**src/rtl/order_packetizer_if.sv**
```systemverilog
// Byte-wide valid/ready order stream between the packetizer and the exchange-side link.
interface order_packetizer_if;
    logic [7:0] tx_data;
    logic       tx_valid;
    logic       tx_ready;
    logic       tx_last;

    modport master (output tx_data, output tx_valid, output tx_last, input tx_ready);
    modport slave  (input tx_data, input tx_valid, input tx_last, output tx_ready);
endinterface

```
**src/rtl/order_packetizer.sv**
```systemverilog
// Turns buy/sell decisions into 4-byte order packets (header, side/seq, price, checksum),
// tracking net position against a limit and holding off new decisions for a cooldown.
module order_packetizer #(
    parameter logic signed [7:0] MAX_POS  = 8'sd4,
    parameter int unsigned       COOLDOWN = 8,
    parameter logic [7:0]        HEADER   = 8'hA5
) (
    input  logic                    clk,
    input  logic                    rst,
    input  logic                    buy_signal,
    input  logic                    sell_signal,
    input  logic [7:0]              price,
    order_packetizer_if.master      tx,
    output logic signed [7:0]       position,
    output logic                    busy,
    output logic [7:0]              drop_count
);

    typedef enum logic [1:0] {ST_IDLE, ST_SEND, ST_COOL} state_t;

    localparam logic signed [7:0] NEG_MAX = -MAX_POS;
    localparam logic [7:0]        CD_LOAD = 8'(COOLDOWN);

    state_t      state;
    state_t      state_next;
    logic [1:0]  idx;
    logic [6:0]  seq;
    logic [7:0]  cd_cnt;
    logic        side;
    logic [7:0]  cap_price;

    logic        take_buy;
    logic        take_sell;
    logic        drop_evt;
    logic        last_fire;

    function automatic logic [7:0] sat_inc(input logic [7:0] v);
        return (v == 8'hFF) ? v : v + 8'd1;
    endfunction

    always_comb begin
        take_buy  = (state == ST_IDLE) && buy_signal && !sell_signal && (position < MAX_POS);
        take_sell = (state == ST_IDLE) && sell_signal && !buy_signal && (position > NEG_MAX);
        // In IDLE only conflicts and limit blocks count; any request while busy is lost.
        if (state == ST_IDLE)
            drop_evt = (buy_signal || sell_signal) && !take_buy && !take_sell;
        else
            drop_evt = buy_signal || sell_signal;
        last_fire = (state == ST_SEND) && tx.tx_ready && (idx == 2'd3);
    end

    always_ff @(posedge clk or posedge rst) begin
        if (rst)
            state <= ST_IDLE;
        else
            state <= state_next;
    end

    always_comb begin
        state_next = state;
        case (state)
            ST_IDLE: if (take_buy || take_sell) state_next = ST_SEND;
            ST_SEND: if (last_fire) state_next = (COOLDOWN == 0) ? ST_IDLE : ST_COOL;
            ST_COOL: if (cd_cnt <= 8'd1) state_next = ST_IDLE;
            default: state_next = ST_IDLE;
        endcase
    end

    always_comb begin
        tx.tx_valid = (state == ST_SEND);
        tx.tx_last  = (state == ST_SEND) && (idx == 2'd3);
        busy        = (state != ST_IDLE);
        tx.tx_data  = 8'h00;
        if (state == ST_SEND) begin
            case (idx)
                2'd0:    tx.tx_data = HEADER;
                2'd1:    tx.tx_data = {side, seq};
                2'd2:    tx.tx_data = cap_price;
                default: tx.tx_data = HEADER ^ {side, seq} ^ cap_price;
            endcase
        end
    end

    always_ff @(posedge clk or posedge rst) begin
        if (rst) begin
            idx        <= 2'd0;
            seq        <= 7'd0;
            cd_cnt     <= 8'd0;
            position   <= 8'sd0;
            drop_count <= 8'd0;
        end else begin
            if (drop_evt)
                drop_count <= sat_inc(drop_count);
            case (state)
                ST_IDLE: if (take_buy || take_sell) idx <= 2'd0;
                ST_SEND: begin
                    if (tx.tx_ready) begin
                        idx <= idx + 2'd1;
                        if (idx == 2'd3) begin
                            position <= side ? position - 8'sd1 : position + 8'sd1;
                            seq      <= seq + 7'd1;
                            cd_cnt   <= CD_LOAD;
                        end
                    end
                end
                ST_COOL: cd_cnt <= cd_cnt - 8'd1;
                default: ;
            endcase
        end
    end

    // Side and price are frozen at acceptance so input churn during SEND cannot leak in.
    always_ff @(posedge clk) begin
        if (take_buy || take_sell) begin
            side      <= take_sell;
            cap_price <= price;
        end
    end

endmodule

```
**src/flat_wrapper.sv**
```systemverilog
// flat-port wrapper written by rule: the top's interface ports become plain ports
module order_packetizer_flat 
#(
    parameter logic signed [7:0] MAX_POS  = 8'sd4,
    parameter int unsigned       COOLDOWN = 8,
    parameter logic [7:0]        HEADER   = 8'hA5
)
  (clk, rst, buy_signal, sell_signal, price, position, busy, drop_count, tx_tx_data, tx_tx_valid, tx_tx_last, tx_tx_ready);
  order_packetizer_if tx_i ();
  input  logic clk;
  input  logic rst;
  input  logic buy_signal;
  input  logic sell_signal;
  input  logic [7:0] price;
  output logic signed [7:0] position;
  output logic busy;
  output logic [7:0] drop_count;
  output wire logic [$bits(tx_i.tx_data)-1:0] tx_tx_data;
  output wire logic [$bits(tx_i.tx_valid)-1:0] tx_tx_valid;
  output wire logic [$bits(tx_i.tx_last)-1:0] tx_tx_last;
  input wire logic [$bits(tx_i.tx_ready)-1:0] tx_tx_ready;
  assign tx_tx_data = tx_i.tx_data;
  assign tx_tx_valid = tx_i.tx_valid;
  assign tx_tx_last = tx_i.tx_last;
  assign tx_i.tx_ready = tx_tx_ready;
  order_packetizer #(.MAX_POS(MAX_POS), .COOLDOWN(COOLDOWN), .HEADER(HEADER)) u_core (.clk(clk), .rst(rst), .buy_signal(buy_signal), .sell_signal(sell_signal), .price(price), .tx(tx_i), .position(position), .busy(busy), .drop_count(drop_count));
endmodule
```
**config.mk**
```make
export PLATFORM = asap7
export DESIGN_NAME = order_packetizer_flat
export DESIGN_NICKNAME = d
export VERILOG_FILES = /design/src/rtl/order_packetizer_if.sv /design/src/rtl/order_packetizer.sv /design/src/flat_wrapper.sv
export SDC_FILE = /design/constraint.sdc
export NUM_CORES = 1
export LEC_CHECK = 0
export BUFFER_PORTS_ARGS = -buffer_cell BUFx2_ASAP7_75t_R
export CAP_MARGIN = 20
export CORE_MARGIN = 1
export CORE_UTILIZATION = 25
export CORNER = TC
export CTS_CLUSTER_SIZE = 12
export DETAILED_ROUTE_END_ITERATION = 7
export GPL_TIMING_DRIVEN = 1
export SLEW_MARGIN = 20
export SYNTH_ARGS = -nofsm -noshare
export SYNTH_HDL_FRONTEND = slang
export SYNTH_SLANG_ARGS = --single-unit
```
**constraint.sdc**
```tcl
# times in ps, capacitances in fF
create_clock -name clk -period 340 [get_ports clk]
set_input_delay 17 -clock clk [delete_from_list [all_inputs] [get_ports clk]]
set_output_delay 17 -clock clk [all_outputs]
set_load 1 [all_outputs]
```
**asap7_excerpts/config.mk**
```make
# Some lines of asap7/config.mk
# The design's config.mk overrides what is set with ?=.
export DONT_USE_CELLS          = *x1p*_ASAP7* *xp*_ASAP7*
export DONT_USE_CELLS          += SDF* ICG*
export IO_PLACER_H             ?= M4
export IO_PLACER_V             ?= M5
export MIN_ROUTING_LAYER       ?= M2
export MIN_CLK_ROUTING_LAYER   ?= M4
export MAX_ROUTING_LAYER       ?= M7
```
**asap7_excerpts/tech.lef**
```lef
# Some lines of asap7/lef/asap7_tech_1x_201209.lef
LAYER M1
  TYPE ROUTING ;
  DIRECTION VERTICAL ;
  PITCH 0.036 ;
  WIDTH 0.018 ;
END M1
LAYER M2
  TYPE ROUTING ;
  DIRECTION HORIZONTAL ;
  WIDTH 0.018 ;
  PITCH 0.045 0.036 ;
END M2
LAYER M3
  TYPE ROUTING ;
  DIRECTION VERTICAL ;
  PITCH 0.036 ;
  WIDTH 0.018 ;
END M3
LAYER M4
  TYPE ROUTING ;
  DIRECTION HORIZONTAL ;
  PITCH 0.048 ;
  WIDTH 0.024 ;
END M4
LAYER M5
  TYPE ROUTING ;
  DIRECTION VERTICAL ;
  PITCH 0.048 ;
  WIDTH 0.024 ;
END M5
LAYER M6
  TYPE ROUTING ;
  DIRECTION HORIZONTAL ;
  PITCH 0.064 ;
  WIDTH 0.032 ;
END M6
LAYER M7
  TYPE ROUTING ;
  DIRECTION VERTICAL ;
  PITCH 0.064 ;
  WIDTH 0.032 ;
  TYPE ROUTING ;
  DIRECTION VERTICAL ;
END M7
# Some lines of asap7/lef/asap7sc7p5t_28_R_1x_220121a.lef
SITE asap7sc7p5t
  CLASS CORE ;
  SIZE 0.054 BY 0.270 ;
END asap7sc7p5t
```
**asap7_excerpts/setRC.tcl**
```tcl
# Some lines of asap7/setRC.tcl
# kohm/um and fF/um, for estimates until the routed wires are extracted.
set_layer_rc -layer M2 -resistance 4.62311E-02 -capacitance 1.84542E-01
set_layer_rc -layer M3 -resistance 3.63251E-02 -capacitance 1.53955E-01
set_layer_rc -layer M4 -resistance 2.03083E-02 -capacitance 1.89434E-01
set_layer_rc -layer M5 -resistance 1.93005E-02 -capacitance 1.71593E-01
set_layer_rc -layer M6 -resistance 1.18619E-02 -capacitance 1.76146E-01
set_layer_rc -layer M7 -resistance 1.25311E-02 -capacitance 1.47030E-01
set_wire_rc -signal -resistance 3.23151E-02 -capacitance 1.73323E-01
set_wire_rc -clock -resistance 5.13971E-02 -capacitance 1.44549E-01
```
**asap7_excerpts/cells.lib**
```liberty
/* An excerpt, not the whole library; the values are those that the flow read. Cells: for some kinds
   of gate, the type with the most instances after synthesis of the first run. It also covers part
   of the worst setup path after synthesis of the first run. Some of that path's arcs have their
   delay table, in full. Where several tables fit an arc's edges, the slowest sets its delay; tables
   that set no delay on this path are left out. Further tables are examples, with their first few
   index points only. All files have the units and conditions of the first. Everything else is left
   out. */
/* asap7/lib/NLDM/asap7sc7p5t_INVBUF_RVT_TT_nldm_220122.lib.gz */
library (asap7sc7p5t_INVBUF_RVT_TT_nldm_211120) {
  delay_model : table_lookup;
  capacitive_load_unit (1,ff);
  leakage_power_unit : "1pW";
  time_unit : "1ps";
  voltage_unit : "1V";
  nom_temperature : 25;
  nom_voltage : 0.7;
  operating_conditions (PVT_0P7V_25C) {
    process : 1;
    temperature : 25;
    voltage : 0.7;
  }
  lu_table_template (delay_template_7x7_x1) {
    variable_1 : input_net_transition;
    variable_2 : total_output_net_capacitance;
  }
  cell (BUFx3_ASAP7_75t_R) {
    area : 0.08748;
    pin (Y) {
      direction : output;
      function : "A";
      max_capacitance : 92.16;
      timing () {
        related_pin : "A";
        timing_sense : positive_unate;
        timing_type : combinational;
        cell_fall (delay_template_7x7_x1) {
          index_1 ("5, 10, 20, 40, 80, 160, 320");
          index_2 ("1.44, 2.88, 5.76, 11.52, 23.04, 46.08, 92.16");
          values ( \
            "16.6395, 18.8667, 22.6254, 29.2754, 41.9648, 67.0208, 116.975", \
            "18.3329, 20.5664, 24.3236, 30.9962, 43.6936, 68.7655, 118.733", \
            "22.0225, 24.2364, 27.9728, 34.4761, 47.1618, 72.2073, 122.171", \
            "28.2286, 30.5576, 34.4179, 41.1153, 53.6814, 78.6843, 128.637", \
            "36.802, 39.3076, 43.3931, 50.3196, 63.009, 88.0221, 137.98", \
            "48.5232, 51.374, 55.7983, 62.9923, 75.8811, 100.929, 150.946", \
            "64.3952, 67.6884, 72.6856, 80.5673, 93.6845, 118.575, 168.232" \
          );
        }
      }
    }
    pin (A) {
      direction : input;
      capacitance : 0.62959;
    }
  }
  cell (INVx1_ASAP7_75t_R) {
    area : 0.04374;
    leakage_power () {
      value : 51.1588;
    }
    pin (Y) {
      direction : output;
      function : "!A";
      max_capacitance : 46.08;
    }
    pin (A) {
      direction : input;
      capacitance : 0.619928;
    }
  }
}
/* asap7/lib/NLDM/asap7sc7p5t_SEQ_RVT_TT_nldm_220123.lib */
library (asap7sc7p5t_SEQ_RVT_TT_nldm_220123) {
  power_lut_template (passive_power_template_7x1) {
    variable_1 : input_transition_time;
  }
  cell (DFFASRHQNx1_ASAP7_75t_R) {
    area : 0.37908;
    leakage_power () {
      value : 288.555;
    }
    pin (QN) {
      direction : output;
      function : "IQN";
      max_capacitance : 46.08;
    }
    pin (CLK) {
      direction : input;
      capacitance : 0.462899;
      internal_power () {
        when : "(!D * !RESETN * !SETN * !QN)";
        rise_power (passive_power_template_7x1) {
          index_1 ("5, 10");
          values ( \
            "0.267014, 0.264108" \
          );
        }
      }
    }
    pin (D) {
      direction : input;
      capacitance : 0.561679;
    }
    pin (RESETN) {
      direction : input;
      capacitance : 0.73979;
    }
    pin (SETN) {
      direction : input;
      capacitance : 1.07945;
    }
    ff (IQN,IQNN) {
      clear : "!SETN";
      clocked_on : "CLK";
      next_state : "!D";
      preset : "!RESETN";
    }
  }
}
/* asap7/lib/NLDM/asap7sc7p5t_SIMPLE_RVT_TT_nldm_211120.lib.gz */
library (asap7sc7p5t_SIMPLE_RVT_TT_nldm_211120) {
  lu_table_template (delay_template_7x7_x1) {
    variable_1 : input_net_transition;
    variable_2 : total_output_net_capacitance;
  }
  power_lut_template (power_template_7x7_x1) {
    variable_1 : input_transition_time;
    variable_2 : total_output_net_capacitance;
  }
  cell (XNOR2x1_ASAP7_75t_R) {
    area : 0.17496;
    pin (Y) {
      direction : output;
      function : "(A * B) + (!A * !B)";
      max_capacitance : 46.08;
      timing () {
        related_pin : "B";
        timing_sense : negative_unate;
        timing_type : combinational;
        when : "!A";
        cell_rise (delay_template_7x7_x1) {
          index_1 ("5, 10, 20, 40, 80, 160, 320");
          index_2 ("0.72, 1.44, 2.88, 5.76, 11.52, 23.04, 46.08");
          values ( \
            "10.1242, 13.0372, 18.7106, 29.9087, 52.2029, 96.7051, 185.629", \
            "11.5028, 14.4283, 20.1253, 31.3396, 53.6465, 98.1679, 187.09", \
            "13.9732, 17.0987, 22.7931, 34.0636, 56.2864, 100.843, 189.782", \
            "17.5456, 21.2578, 27.8276, 39.3566, 61.7714, 106.308, 195.071", \
            "22.6463, 27.2954, 35.4204, 49.0913, 72.5696, 117.026, 205.935", \
            "29.7782, 35.7739, 46.3517, 62.8965, 91.4017, 138.868, 228.032", \
            "40.2889, 48.3615, 61.8133, 83.3648, 118.986, 176.064, 270.828" \
          );
        }
      }
    }
    pin (A) {
      direction : input;
      capacitance : 1.51956;
    }
    pin (B) {
      direction : input;
      capacitance : 1.51635;
    }
  }
  cell (XNOR2x2_ASAP7_75t_R) {
    area : 0.16038;
    leakage_power () {
      value : 236.537;
    }
    pin (Y) {
      direction : output;
      function : "(A * B) + (!A * !B)";
      max_capacitance : 92.16;
      internal_power () {
        related_pin : "B";
        when : "!A";
        rise_power (power_template_7x7_x1) {
          index_1 ("5, 10");
          index_2 ("1.44, 2.88, 5.76");
          values ( \
            "0.489691, 0.497529, 0.505231", \
            "0.485732, 0.493245, 0.500665" \
          );
        }
      }
    }
    pin (A) {
      direction : input;
      capacitance : 0.972655;
    }
    pin (B) {
      direction : input;
      capacitance : 0.940348;
    }
  }
}
```
* Word-level counts from Yosys, hierarchy flattened
Index checks and enable logic that the tools add are counted. W data, S select, Z words.
Word-level totals: flip-flop bits (word level) 44, input port bits 13, output and inout bits 27, word-level logic and storage cells 72
Operators by class: add/sub/neg operators 6, $lt $le $gt $ge 3, equality and inequality tests 11, multiplexer cells 14, bitwise logic cells 3, reduce and logical (&&, ||, !) cells 27
Operators by type and width (count):
- $mux W8 | 4
- $pmux W8 S3 | 1
- $pmux W8 S2 | 1
- $reduce_and A3 Y1 | 4
- $logic_and A1 B1 Y1 | 11
- $mux W2 | 5
- $add A8 B1 Y8 const B | 1
- $add A8 B2 Y8 const B | 1
- $eq A8 B8 Y1 const B | 1
- $gt A8 B3 Y1 const B | 1
- $le A8 B1 Y1 const B | 1
- $lt A8 B4 Y1 const B | 1
- $ne A2 B1 Y1 const B | 4
- $sub A8 B1 Y8 const B | 1
- $sub A8 B2 Y8 const B | 1
- $xor A8 B8 Y8 | 1
- $add A7 B1 Y7 const B | 1
- $eq A2 B2 Y1 const B | 3
- $pmux W2 S3 | 1
- $reduce_bool A2 Y1 | 3
- $eq A2 B1 Y1 const B | 2
- $logic_not A1 Y1 | 4
- $logic_not A2 Y1 | 2
- $not A4 Y4 | 1
- 7 further kinds | 8

* Longest topological paths before layout
Gate-level depths: netlist of the first run.
depth in word-level cells 9, gate-level depth with buffers 7, depth with buffers taken out 6

* Least setup slack after synthesis of the first run
OpenSTA, ideal clock, no wires.
path kind register to register, start point register u_core.state[0], end point register u_core.seq[6], library setup time 24.1 ps, arrival time 260.3 ps, required time 315.9 ps, slack 55.7 ps, cell stages (with the launch flop) 6, path buffers 1, clock period less this slack 284.3 ps, cells stage by stage DFFASRHQNx1 -> OR5x1 -> BUFx3 -> OR5x1 -> OR3x1 -> XNOR2x1
On the way: word-level cells in the longest chain between the ends 2
RTL lines:
- start, declared | RTL line order_packetizer.sv:24 | state_t state;
- start signal, assigned | RTL line order_packetizer.sv:56 | state <= state_next;
- $eq A2 B1 Y1 | RTL line order_packetizer.sv:94 | case (state)
- $reduce_and A3 Y1 (no source line)
- end signal, assigned | RTL line order_packetizer.sv:101 | seq <= seq + 7'd1;
- end, declared | RTL line order_packetizer.sv:27 | logic [6:0] seq;
No other way between the ends. A chain may end at the register's enable or synchronous reset.

* Worst setup path in the final report of the first run
start point register u_core.idx[0], end point output port tx_tx_data[7]
On the way: word-level cells in the longest chain between the ends 3, elaborated cells between the ends (all ways) 5, those cells by class eq/ne (2); mux (2); reduce/logical (1)
RTL lines:
- start, declared | RTL line order_packetizer.sv:26 | logic [1:0] idx;
- start signal, assigned | RTL line order_packetizer.sv:98 | idx <= idx + 2'd1;
- $eq A2 B2 Y1 (tied with other cells) | RTL line order_packetizer.sv:75 | case (idx)
- $pmux W8 S3 (*) | RTL line order_packetizer.sv:75
- $mux W8 (*) | RTL line order_packetizer.sv:74 | if (state == ST_SEND) begin
- end, declared | RTL line flat_wrapper.sv:18 | output wire logic [$bits(tx_i.tx_data)-1:0] tx_tx_data;
Mark *: on every way between the ends. The rest lies on a longest branch, timed or not.

* The excerpt's cells in the synthesized netlist of the first run
Instances and area:
- DFFASRHQNx1 | count 35, total area 13.268 um^2
- INVx1 | count 35, total area 1.531 um^2
- XNOR2x2 | count 21, total area 3.368 um^2
- XNOR2x1 | count 1, total area 0.175 um^2
- BUFx3 | count 1, total area 0.087 um^2
- other types (26) | count 168, total area 18.021 um^2
- all cells | count 261, total area 36.450 um^2

* Slew, load and delay along the worst setup path after synthesis of the first run
OpenSTA, ideal clock, no wires.
Start of the path: path kind register to register, clock arrival at the launching flip-flop 0.0 ps
Arc by arc:
- DFFASRHQNx1 | arc CLK to QN, edge in and out rise to fall, input slew 0.0 ps, fanout 8, output load 4.77 fF, cell delay 74.3 ps, output arrival 74.3 ps
- OR5x1 | arc D to Y, edge in and out fall to fall, input slew 50.1 ps, fanout 1, output load 0.63 fF, cell delay 52.2 ps, output arrival 126.5 ps
- BUFx3 | arc A to Y, edge in and out fall to fall, input slew 15.7 ps, fanout 7, output load 4.83 fF, cell delay 25.2 ps, output arrival 151.7 ps
- OR5x1 | arc E to Y, edge in and out fall to fall, input slew 15.5 ps, fanout 3, output load 2.34 fF, cell delay 56.7 ps, output arrival 208.3 ps
- OR3x1 | arc C to Y, edge in and out fall to fall, input slew 28.0 ps, fanout 2, output load 1.99 fF, cell delay 38.5 ps, output arrival 246.9 ps
- XNOR2x1 | arc B to Y, edge in and out fall to rise, input slew 20.8 ps, fanout 1, output load 0.56 fF, cell delay 13.4 ps, output arrival 260.3 ps
At the end point: arrival time 260.3 ps, required time 315.9 ps, slack 55.7 ps

==> results.cfg, run 1 <==
[timing]
finalSetupViolations = 0
rsz0062_at_grt = false
whs_ps = 3.16
slew_violations = 0
maxSlewHeadroom_pct = 57.8
worst_slew_pin_slew_ps = 135
max_freq_mhz = 3160
hold_viol_final = 0
skew_ps = 4.62
fin_crit_ps = 317
totalNegativeSetupSlack_ps = 0
layout_worst_path_cycle_share_pct = 93.1
worst_slack_ps = 23.4

[logic_synthesis]
yosysUniqueCellTypes = 31
seq_area_frac_synth_pct = 43.6
synth_seq_cells = 44
synth_largest_area_cell = DFFASRHQNx1
yosysWarnings = 1
synthDominantCellAreaShare_pct = 36.4
synth_xor_area_share_pct = 10.6
synth_flop_cell = DFFASRHQNx1
synthAdderAreaFrac_pct = 0.560
synthCells = 261
ys_top_cells_by_count = DFFASRHQNx1 (35), INVx1 (35), AND2x2 (21), XNOR2x2 (21), AO21x1 (18)
synthTopCellsByArea = DFFASRHQNx1 (36%), XNOR2x2 (9.2%), DFFHQNx1 (7.2%)
synth_compound_area_share_pct = 15.0
synth_area_per_cell_um2 = 0.140
synthArstFlopShare_pct = 79.5
synth_comb_area_leader = simple AND/OR/NAND/NOR gates
syn_area_um2 = 36.5
synthSimpleGateAreaFrac_pct = 23.1

[floorplan]
start_util_pct = 25.5
ios = 40
coreArea_um2 = 143
rows = 44
die_area_um2 = 198
die_w_um = 14.1
fp.dieH_um = 14.1

[clock_tree]
htreeDepth = 2
clockBufferDepth = 2
clock_sinks = 44
clk_pin_slew_ps = 25
cts_root_buf = BUFx4
cts_made_buffers = 5
cts_tree = built
clk_latency_ps = 58
cts_resized = 0

[worst_setup_path]
ff2ff_setup_slack_ps = 31
r2r_end = u_core.drop_count[2]
path_class = flip-flop to output port
end_kind = output port
rr_worst_depth = 5
cp-start-kind = flip-flop
cp.required_ps = 323
worst-path-max-fanout = 9
r2r-start = u_core.position[3]
worstPathArrival_ps = 300

[place]
gp_congestion = 0.525
dp_slack_ps = 37.2
dp_hpwl_um = 525
port_buffers = 39

[finish]
drive_above_1_share_pct = 41.0
postLayoutCoreUtil_pct = 31.6
seqCellArea_um2 = 15.9
multi_input_area_um2 = 18.0
fillers = 689
area_growth_pct = 23.9
antennaDiodeCount = 0
final_nets = 369

[run_status]
status = finished, final reports clean

[detailed_routing]
vias = 2562
ant_nets = 0
drc_errors = 0
wl_um = 696
wire_per_inst_um = 1.57
first_iter_violations = 50
first_pass_iters = 4
vias_per_cell = 5.77

[hold_path]
min_path_type = primary input to asynchronous set/reset pin

[flow_run]
maxCapViolCount = 0

[global_route]
grtUsageTotal_pct = 4.46
grt_max_degree = 22
grt-ovfl-total = 0
grt_pass1_wl_um = 1140
grt_pass1_vias = 2441

[pwr]
power.leakage_nw = 31.9
p_per_area_mw_per_mm2 = 19300
vdd_drop_max_mv = 2.94
## routing by layer
metal,GRT usage [%],wire (um)
M2,9.40,275
M3,8.87,341
M4,2.29,59
M5,1.22,19
M6,0,0
M7,0,0
## how the worst max path moves through the flow
stage / to / depth (start not counted) / from
after global placement: u_core.drop_count[1] / 5 / u_core.position[3]
after floorplan: u_core.seq[6] / 5 / u_core.state[0]
final: tx_tx_data[7] / 6 / u_core.idx[0]
after global routing: tx_tx_data[0] / 6 / u_core.idx[1]
after CTS: tx_tx_data[7] / 6 / u_core.idx[0]
after detailed placement: u_core.drop_count[1] / 5 / u_core.position[3]
## sequential cells by signal, indices dropped and copies added, names as in the netlist
| name | flops |
|---|---|
| u_core.drop_count | 8 |
| u_core.cd_cnt | 8 |
| u_core.side | 1 |
| u_core.state | 2 |
| u_core.position | 8 |
| u_core.cap_price | 8 |
| u_core.idx | 2 |
| u_core.seq | 7 |
## cell usage in the layout (no fill, tap or decap), types with 2 or more instances in the layout
master and count:
OR4x1 5, DFFASRHQNx1 35, BUFx4 5, AND3x1 8, AO21x1 18, OR3x1 11, OAI21x1 4, TIEHIx1 35
OA211x2 8, OA21x2 15, NOR2x1 8, AND4x1 13, XNOR2x2 21, INVx1 35, XOR2x2 2, BUFx4f 2
BUFx2 58, OR5x1 4, AND2x2 21, DFFHQNx1 9, AOI21x1 5, OR2x2 6, BUFx3 7, NAND2x1 14
## stage by stage
stage               instances  instance area [um^2]  power (W)
floorplan                 295                  37.9   0.000696
detailed placement        418                  43.0   0.000789
global route              444                  45.2   0.000912
global placement          418                  43.0   0.000785
finish                    444                  45.2   0.000872
CTS                       444                  45.2   0.000880
## layout make-up
class / count / share of cell area [%]
Tie cell: 35 / 3.39
Sequential cell: 44 / 35.2
Multi-Input combinational cell: 169 / 39.8
Timing Repair Buffer: 64 / 10.6
Clock buffer: 8 / 1.81
Tap cell: 88 / 5.68
Inverter: 36 / 3.58
## repair_timing
action                                 in CTS  in global routing
endpoints found under the hold margin      23                  0
setup buffers                               0                  0
hold buffers                               18                  0
## cell families after synthesis
logic type,after synthesis
and+or+nand+nor,91
AOI/OAI and AO/OA,53
buffers and inverters,47
DFF,44
xor gates and xnor gates,24
adders and majority gates,1
other,1
## worst max-delay path, cell delays in order, from the launching register on
cell	delay, ps
DFFASRHQNx1	70
BUFx3	33
INVx1	34
AND2x2	31
XNOR2x2	34
AND2x2	19
BUFx2	19
## power breakdown
group          leakage, nW  total (W)  switching [W]  internal (W)
logic                 22.7   0.000442       0.000192      0.000250
registers             8.29   0.000340      0.0000797      0.000260
clock network        0.938  0.0000897      0.0000493     0.0000403
total                 31.9   0.000872       0.000321      0.000551
Note: power is estimated with default switching activity, not from simulation.
==> run 2: changes to the inputs <==
--- a/config.mk
+++ b/config.mk
@@ -5,6 +5,7 @@
 export SDC_FILE = /design/constraint.sdc
 export NUM_CORES = 1
 export LEC_CHECK = 0
+export ABC_AREA = 1
 export BUFFER_PORTS_ARGS = -buffer_cell BUFx2_ASAP7_75t_R
 export CAP_MARGIN = 20
 export CORE_MARGIN = 1
==> constraint.sdc (replaced) <==
# times in ps, capacitances in fF
create_clock -name clk -period 260 [get_ports clk]
set_input_delay 13 -clock clk [delete_from_list [all_inputs] [get_ports clk]]
set_output_delay 13 -clock clk [all_outputs]
set_load 1 [all_outputs]
==> run 2 against run 1 <==
Compared with the run above:
- the flow now finishes with violations (setup timing)
- largest cell class unchanged
- global-route usage rose by 0.24 points
- combinational power up 110%
- sequential share of layout area decreased by 6.1 points
- sequential cell count unchanged
- critical path type unchanged
- register-to-register slack lost 31 ps
- clock power is 39% higher
==> results.cfg, run 2 <==
[run_status]
status = finished, violations left
violations = setup timing

[timing]
fin_crit_ps = 263
rsz0062_at_grt = true
maxSlewHeadroom_pct = 65.6
totalNegativeSetupSlack_ps = -7.22
finalSetupViolations = 7
hold_viol_final = 0
slew_violations = 0
layout_worst_path_cycle_share_pct = 101
max_freq_mhz = 3810
worst_slew_pin_slew_ps = 110
skew_ps = 3.35
worst_slack_ps = -2.73

[detailed_routing]
wire_per_inst_um = 1.57
wl_um = 836
drc_errors = 0
first_iter_violations = 42
vias_per_cell = 5.68
first_pass_iters = 2
ant_nets = 0
vias = 3028

[place]
dp_slack_ps = 3.02
port_buffers = 39
gp_congestion = 0.535
placed_cell_area_um2 = 50.2
dp_hpwl_um = 635

[pwr]
p_per_area_mw_per_mm2 = 26400
power.leakage_nw = 41.5
vdd_drop_max_mv = 4.14

[worst_setup_path]
r2r-start = u_core.state[0]
end_kind = output port
crit_chain = BUFx6f -> INVx8 -> BUFx12f -> NAND2x2 -> AO21x1 -> AND3x1 -> BUFx3
path_class = flip-flop to output port
cp.required_ps = 247
cp.depth = 7
worstPathArrival_ps = 250
ff2ff_setup_slack_ps = -0.02
critPathTopFamily = buffers and inverters
r2r_end = u_core.drop_count[0]
worst-path-max-fanout = 5
crit_end = tx_tx_data[2]
crit_slowest_cell = DFFASRHQNx1
worst-path-buf-inv = 4
slowest_delay_ps = 66
cp-startpoint = u_core.idx[0]
cp-start-kind = flip-flop
rr_worst_depth = 7

[logic_synthesis]
synthAdderAreaFrac_pct = 0.489
synthSimpleGateAreaFrac_pct = 25.6
synth_flop_cell = DFFASRHQNx1
synthArstFlopShare_pct = 79.5
syn_area_um2 = 41.7
synth_area_per_cell_um2 = 0.137
yosysWarnings = 1
synthCells = 305
yosysMostFrequentCell = INVx1
synth_seq_cells = 44
synthDominantCellAreaShare_pct = 31.8
yosysUniqueCellTypes = 36
synthTopCellsByArea = DFFASRHQNx1 (32%), OAI21x1 (7.5%), AO21x1 (6.3%)
synth_comb_area_leader = simple AND/OR/NAND/NOR gates
synth_xor_area_share_pct = 8.56
seq_area_frac_synth_pct = 38.1
synth_largest_area_cell = DFFASRHQNx1
ys_top_cells_by_count = INVx1 (41), DFFASRHQNx1 (35), AO21x1 (30), NAND2x1 (30), OAI21x1 (27)
synth_compound_area_share_pct = 18.4

[finish]
fillers = 783
area_growth_pct = 30.9
mostFrequentLayoutCell = BUFx2
fin_area_um2 = 54.6
antennaDiodeCount = 0
multi_input_area_um2 = 22.4
seqCellArea_um2 = 15.9
layout_common_cells = BUFx2 (52), BUFx3 (41), INVx1 (39), DFFASRHQNx1 (35), TIEHIx1 (35)
postLayoutCoreUtil_pct = 33.5
final_nets = 452
drive_above_1_share_pct = 38.0

[clock_tree]
cts_made_buffers = 5
clock_sinks = 44
clk_latency_ps = 59
cts_tree = built
htreeDepth = 2
clk_pin_slew_ps = 25
clockBufferDepth = 2
cts_root_buf = BUFx4

[hold_path]
min_path_type = primary input to flip-flop

[global_route]
grtUsageTotal_pct = 4.70
grt_pass1_wl_um = 1340
grt-ovfl-total = 0
grt_max_degree = 36
grt_pass1_vias = 2885

[floorplan]
ios = 40
coreArea_um2 = 163
fp.dieH_um = 14.9
start_util_pct = 25.6
die_w_um = 14.9
die_area_um2 = 223
rows = 47

[flow_run]
maxCapViolCount = 0
-- run 2: changes by cell type in the layout (fill, tap and decap cells not counted), moves of 10 or more --
cell / before / now
NOR2x1: 8 / 25
NAND2x1: 14 / 26
BUFx3: 7 / 41
OAI21x1: 4 / 27
XNOR2x2: 21 / 7
AND4x1: 13 / 1
AO21x1: 18 / 30
XOR2x2: 2 / 12
AND2x2: 21 / 7
-- run 2: report_power, final --
| part | switching [W] | leakage (nW) | internal [W] |
|---|---|---|---|
| logic | 0.000444 | 32.5 | 0.000466 |
| clock network | 0.0000667 | 1.04 | 0.0000585 |
| registers | 0.0000896 | 8.01 | 0.000318 |
-- run 2: cell type report --
| type | instances | area share, % |
|---|---|---|
| clock buffers | 8 | 1.58 |
| inverters | 50 | 4.65 |
| multi-input cells | 202 | 41.0 |
| flip-flops and latches | 44 | 29.1 |
| well taps | 94 | 5.02 |
| tie cells | 35 | 2.80 |
| repair buffers | 100 | 15.9 |
-- run 2: stage by stage --
step | power, W | std cells | hold WS, ps
after floorplan | 0.00105 | 339 | 21.2
after global placement | 0.00122 | 492 | 38.0
after detailed placement | 0.00123 | 492 | 38.0
after CTS | 0.00144 | 528 | 1.27
after global routing | 0.00150 | 533 | 0.240
final | 0.00144 | 533 | 4.01
-- run 2: how the worst min path moves through the flow --
stage / from / endpoint / slack, ps / cells after the start
finish: buy_signal / u_core.side / 4 / 5
global route: tx_tx_ready / u_core.cd_cnt[6] / 0.2 / 4
CTS: tx_tx_ready / u_core.cd_cnt[6] / 1 / 4
detailed placement: price[1] / u_core.cap_price[1] / 38 / 2
global placement: price[0] / u_core.cap_price[0] / 38 / 2
floorplan: price[4] / u_core.cap_price[4] / 21 / 1
-- run 2: cells by family after synthesis --
| logic type | after synthesis |
|---|---|
| and+or+nand+nor | 106 |
| xor gates and xnor gates | 22 |
| adders and majority gates | 1 |
| buffers and inverters | 58 |
| other | 1 |
| AOI/OAI and AO/OA | 73 |
| DFF | 44 |
-- run 2: worst min-delay path, delay by kind of cell --
| family | cells | cell delay (ps) |
|---|---|---|
| AND/OR/NAND/NOR | 2 | 31 |
| buffers and inverters | 2 | 24 |
| AO/OA/AOI/OAI | 1 | 11 |
-- run 2: metal layers --
| layer | vias to the layer above | global-route usage, % | wire length [um] |
|---|---|---|---|
| M1 | 1201 | - | - |
| M2 | 1687 | 9.44 | 324 |
| M3 | 112 | 9.80 | 434 |
| M4 | 28 | 2.19 | 52 |
| M5 | 0 | 1.39 | 24 |
| M6 | 0 | 0 | 0 |
| M7 | - | 0 | 0 |
-- run 2: what timing repair did --
| item | CTS | global route |
|---|---|---|
| endpoints found under the setup margin | 9 | 27 |
| setup buffers | 8 | 4 |
| hold endpoints to repair | 46 | 0 |
| gates resized for setup | 25 | 5 |
| pin swaps | 8 | 9 |
| hold buffers | 19 | 0 |
| gates cloned | 1 | 1 |
==> run 3: changes to the inputs <==
--- a/config.mk
+++ b/config.mk
@@ -5,7 +5,6 @@
 export SDC_FILE = /design/constraint.sdc
 export NUM_CORES = 1
 export LEC_CHECK = 0
-export ABC_AREA = 1
 export BUFFER_PORTS_ARGS = -buffer_cell BUFx2_ASAP7_75t_R
 export CAP_MARGIN = 20
 export CORE_MARGIN = 1
==> run 3 against run 2 <==
Compared with the run above:
- clock skew grew 1.1 ps
- critical endpoint is now tx_tx_data[0]
- cell count shrank 10%
- die area shrank 11%
- total power shrank 10%
- the flow still finishes with violations (setup timing)
- sequential share of layout area grew 2.9 points
- worst setup slack lost 3.4 ps
- clock power shrank 7%
- non-clock buffer count shrank 2
- fmax shrank 1.3%
- largest power group unchanged
- register-to-register slack lost 4 ps
==> results.cfg, run 3 (synthesis gave the netlist of run 1 again) <==
[detailed_routing]
wire_per_inst_um = 1.55
m4WireLength_um = 64
vias_per_cell = 5.69
first_iter_violations = 42
wl_m3_um = 361
wl_m2_um = 290
vias = 2727
drc_errors = 0
wl_um = 741
ant_nets = 0
first_pass_iters = 2

[worst_setup_path]
ff2ff_setup_slack_ps = -4
worstPathArrival_ps = 253
critPathTopFamily = flip-flops
r2r_end = u_core.seq[5]
slowest_delay_ps = 68
worst-path-buf-inv = 3
r2r-start = u_core.state[1]
crit_slowest_cell = DFFASRHQNx1
cp-startpoint = u_core.idx[1]
crit_chain = BUFx6f -> INVx6 -> AND2x4 -> XNOR2x2 -> AND2x2 -> BUFx3
cp-start-kind = flip-flop
end_kind = output port
worst-path-max-fanout = 5
path_class = flip-flop to output port
rr_worst_depth = 6
cp.required_ps = 247

[timing]
layout_worst_path_cycle_share_pct = 102
fin_crit_ps = 266
maxSlewHeadroom_pct = 66.5
totalNegativeSetupSlack_ps = -41.8
skew_ps = 4.44
worst_slack_ps = -6.13
max_freq_mhz = 3760
worst_slew_pin_slew_ps = 107
rsz0062_at_grt = true
whs_ps = 2.95
hold_viol_final = 0
finalSetupViolations = 11
slew_violations = 0

[clock_tree]
cts_tree = built
clk_latency_ps = 59
clockBufferDepth = 2
htreeDepth = 2
cts_root_buf = BUFx4
clk_pin_slew_ps = 26
cts_made_buffers = 5
clock_sinks = 44

[floorplan]
coreArea_um2 = 143
ios = 40
start_util_pct = 25.5
rows = 44
die_area_um2 = 198
die_w_um = 14.1
fp.dieH_um = 14.1

[finish]
fillers = 715
mostFrequentLayoutCell = BUFx2
fin_cells = 479
layout_common_cells = BUFx2 (54), BUFx3 (36), DFFASRHQNx1 (35), TIEHIx1 (35), INVx1 (29)
final_nets = 404
drive_above_1_share_pct = 49.4
antennaDiodeCount = 0
multi_input_area_um2 = 18.7
area_growth_pct = 36.2
fin_area_um2 = 49.6
seqCellArea_um2 = 15.9

[pwr]
power.leakage_nw = 39.5
p_per_area_mw_per_mm2 = 26100
vdd_drop_max_mv = 4.31

[place]
port_buffers = 39
dp.cells = 437
placed_cell_area_um2 = 45.0
dp_slack_ps = -3.10
dp_hpwl_um = 553
gp_congestion = 0.516

[global_route]
grt-ovfl-total = 0
grt_max_degree = 36
grtUsageTotal_pct = 4.75
grt_pass1_vias = 2594
grt_pass1_wl_um = 1210

[run_status]
violations = setup timing
status = finished, violations left

[hold_path]
min_path_cells = 4
min_from = sell_signal
min_path_type = primary input to flip-flop
hold_end = u_core.drop_count[7]

[flow_run]
maxCapViolCount = 0
==> run 3: cell count changes in the layout (fill, tap and decap cells not counted), sizes merged, moves of 14 or more <==
| cell | delta |
|---|---|
| XNOR2 | +14 |
| AND2 | +14 |
| NOR2 | -21 |
| NAND2 | -21 |
| OAI21 | -23 |
==> run 3: layout make-up <==
class                   instances  area share, %
clock inverters                 2          0.352
multi-input cells             169           37.7
flip-flops and latches         44           32.0
tie cells                      35           3.08
inverters                      36           3.64
clock buffers                   6           1.26
well taps                      88           5.17
repair buffers                 98           16.6
repair inverters                1          0.176
==> run 3: per-stage QoR <==
| stage | power [W] | utilization [%] |
|---|---|---|
| floorplan | 0.000914 | - |
| global placement | 0.00109 | 31.4 |
| detailed placement | 0.00110 | 31.4 |
| CTS | 0.00127 | 34.0 |
| global route | 0.00135 | 34.7 |
| finish | 0.00130 | 34.7 |
==> run 3: per-layer routing <==
metal / global-route usage (%) / part of all wire, % / vias to the layer above
M5: 1.39 / 3.2 / 0
M4: 1.76 / 8.6 / 26
M6: 0 / 0 / 0
M1: - / - / 1087
M7: 0 / 0 / -
M2: 10.4 / 39 / 1498
M3: 9.57 / 49 / 116
==> run 3: power by group <==
part	leakage [nW]	internal, W	switching [W]
Combinational	30.3	0.000439	0.000314
Sequential	8.29	0.000340	0.0000868
Clock	0.938	0.0000460	0.0000700
Total	39.5	0.000825	0.000471
==> run 3: what timing repair did <==
action | 4_1_cts | 5_1_grt
hold buffers | 19 | 0
gates cloned | 2 | 0
endpoints found under the setup margin | 17 | 32
setup buffers | 6 | 7
gates resized for setup | 27 | 8
endpoints found under the hold margin | 46 | 0
pin swaps | 8 | 4
==> run 3: worst max-delay path by stage <==
stage,endpoint,slack [ps],cells after the start
after CTS,tx_tx_data[0],-8,6
after detailed placement,u_core.seq[5],-3,6
after global routing,tx_tx_data[0],-14,6
after global placement,u_core.seq[5],-2,6
final,tx_tx_data[0],-6,6
after floorplan,u_core.seq[6],-23,5
==> run 3: worst reg2reg max path, delay by kind of cell (launching register included) <==
family | cells | stage delay (ps)
AND/OR/NAND/NOR | 3 | 125
flip-flops | 1 | 80
AO/OA/AOI/OAI | 1 | 11
buffers and inverters | 2 | 35
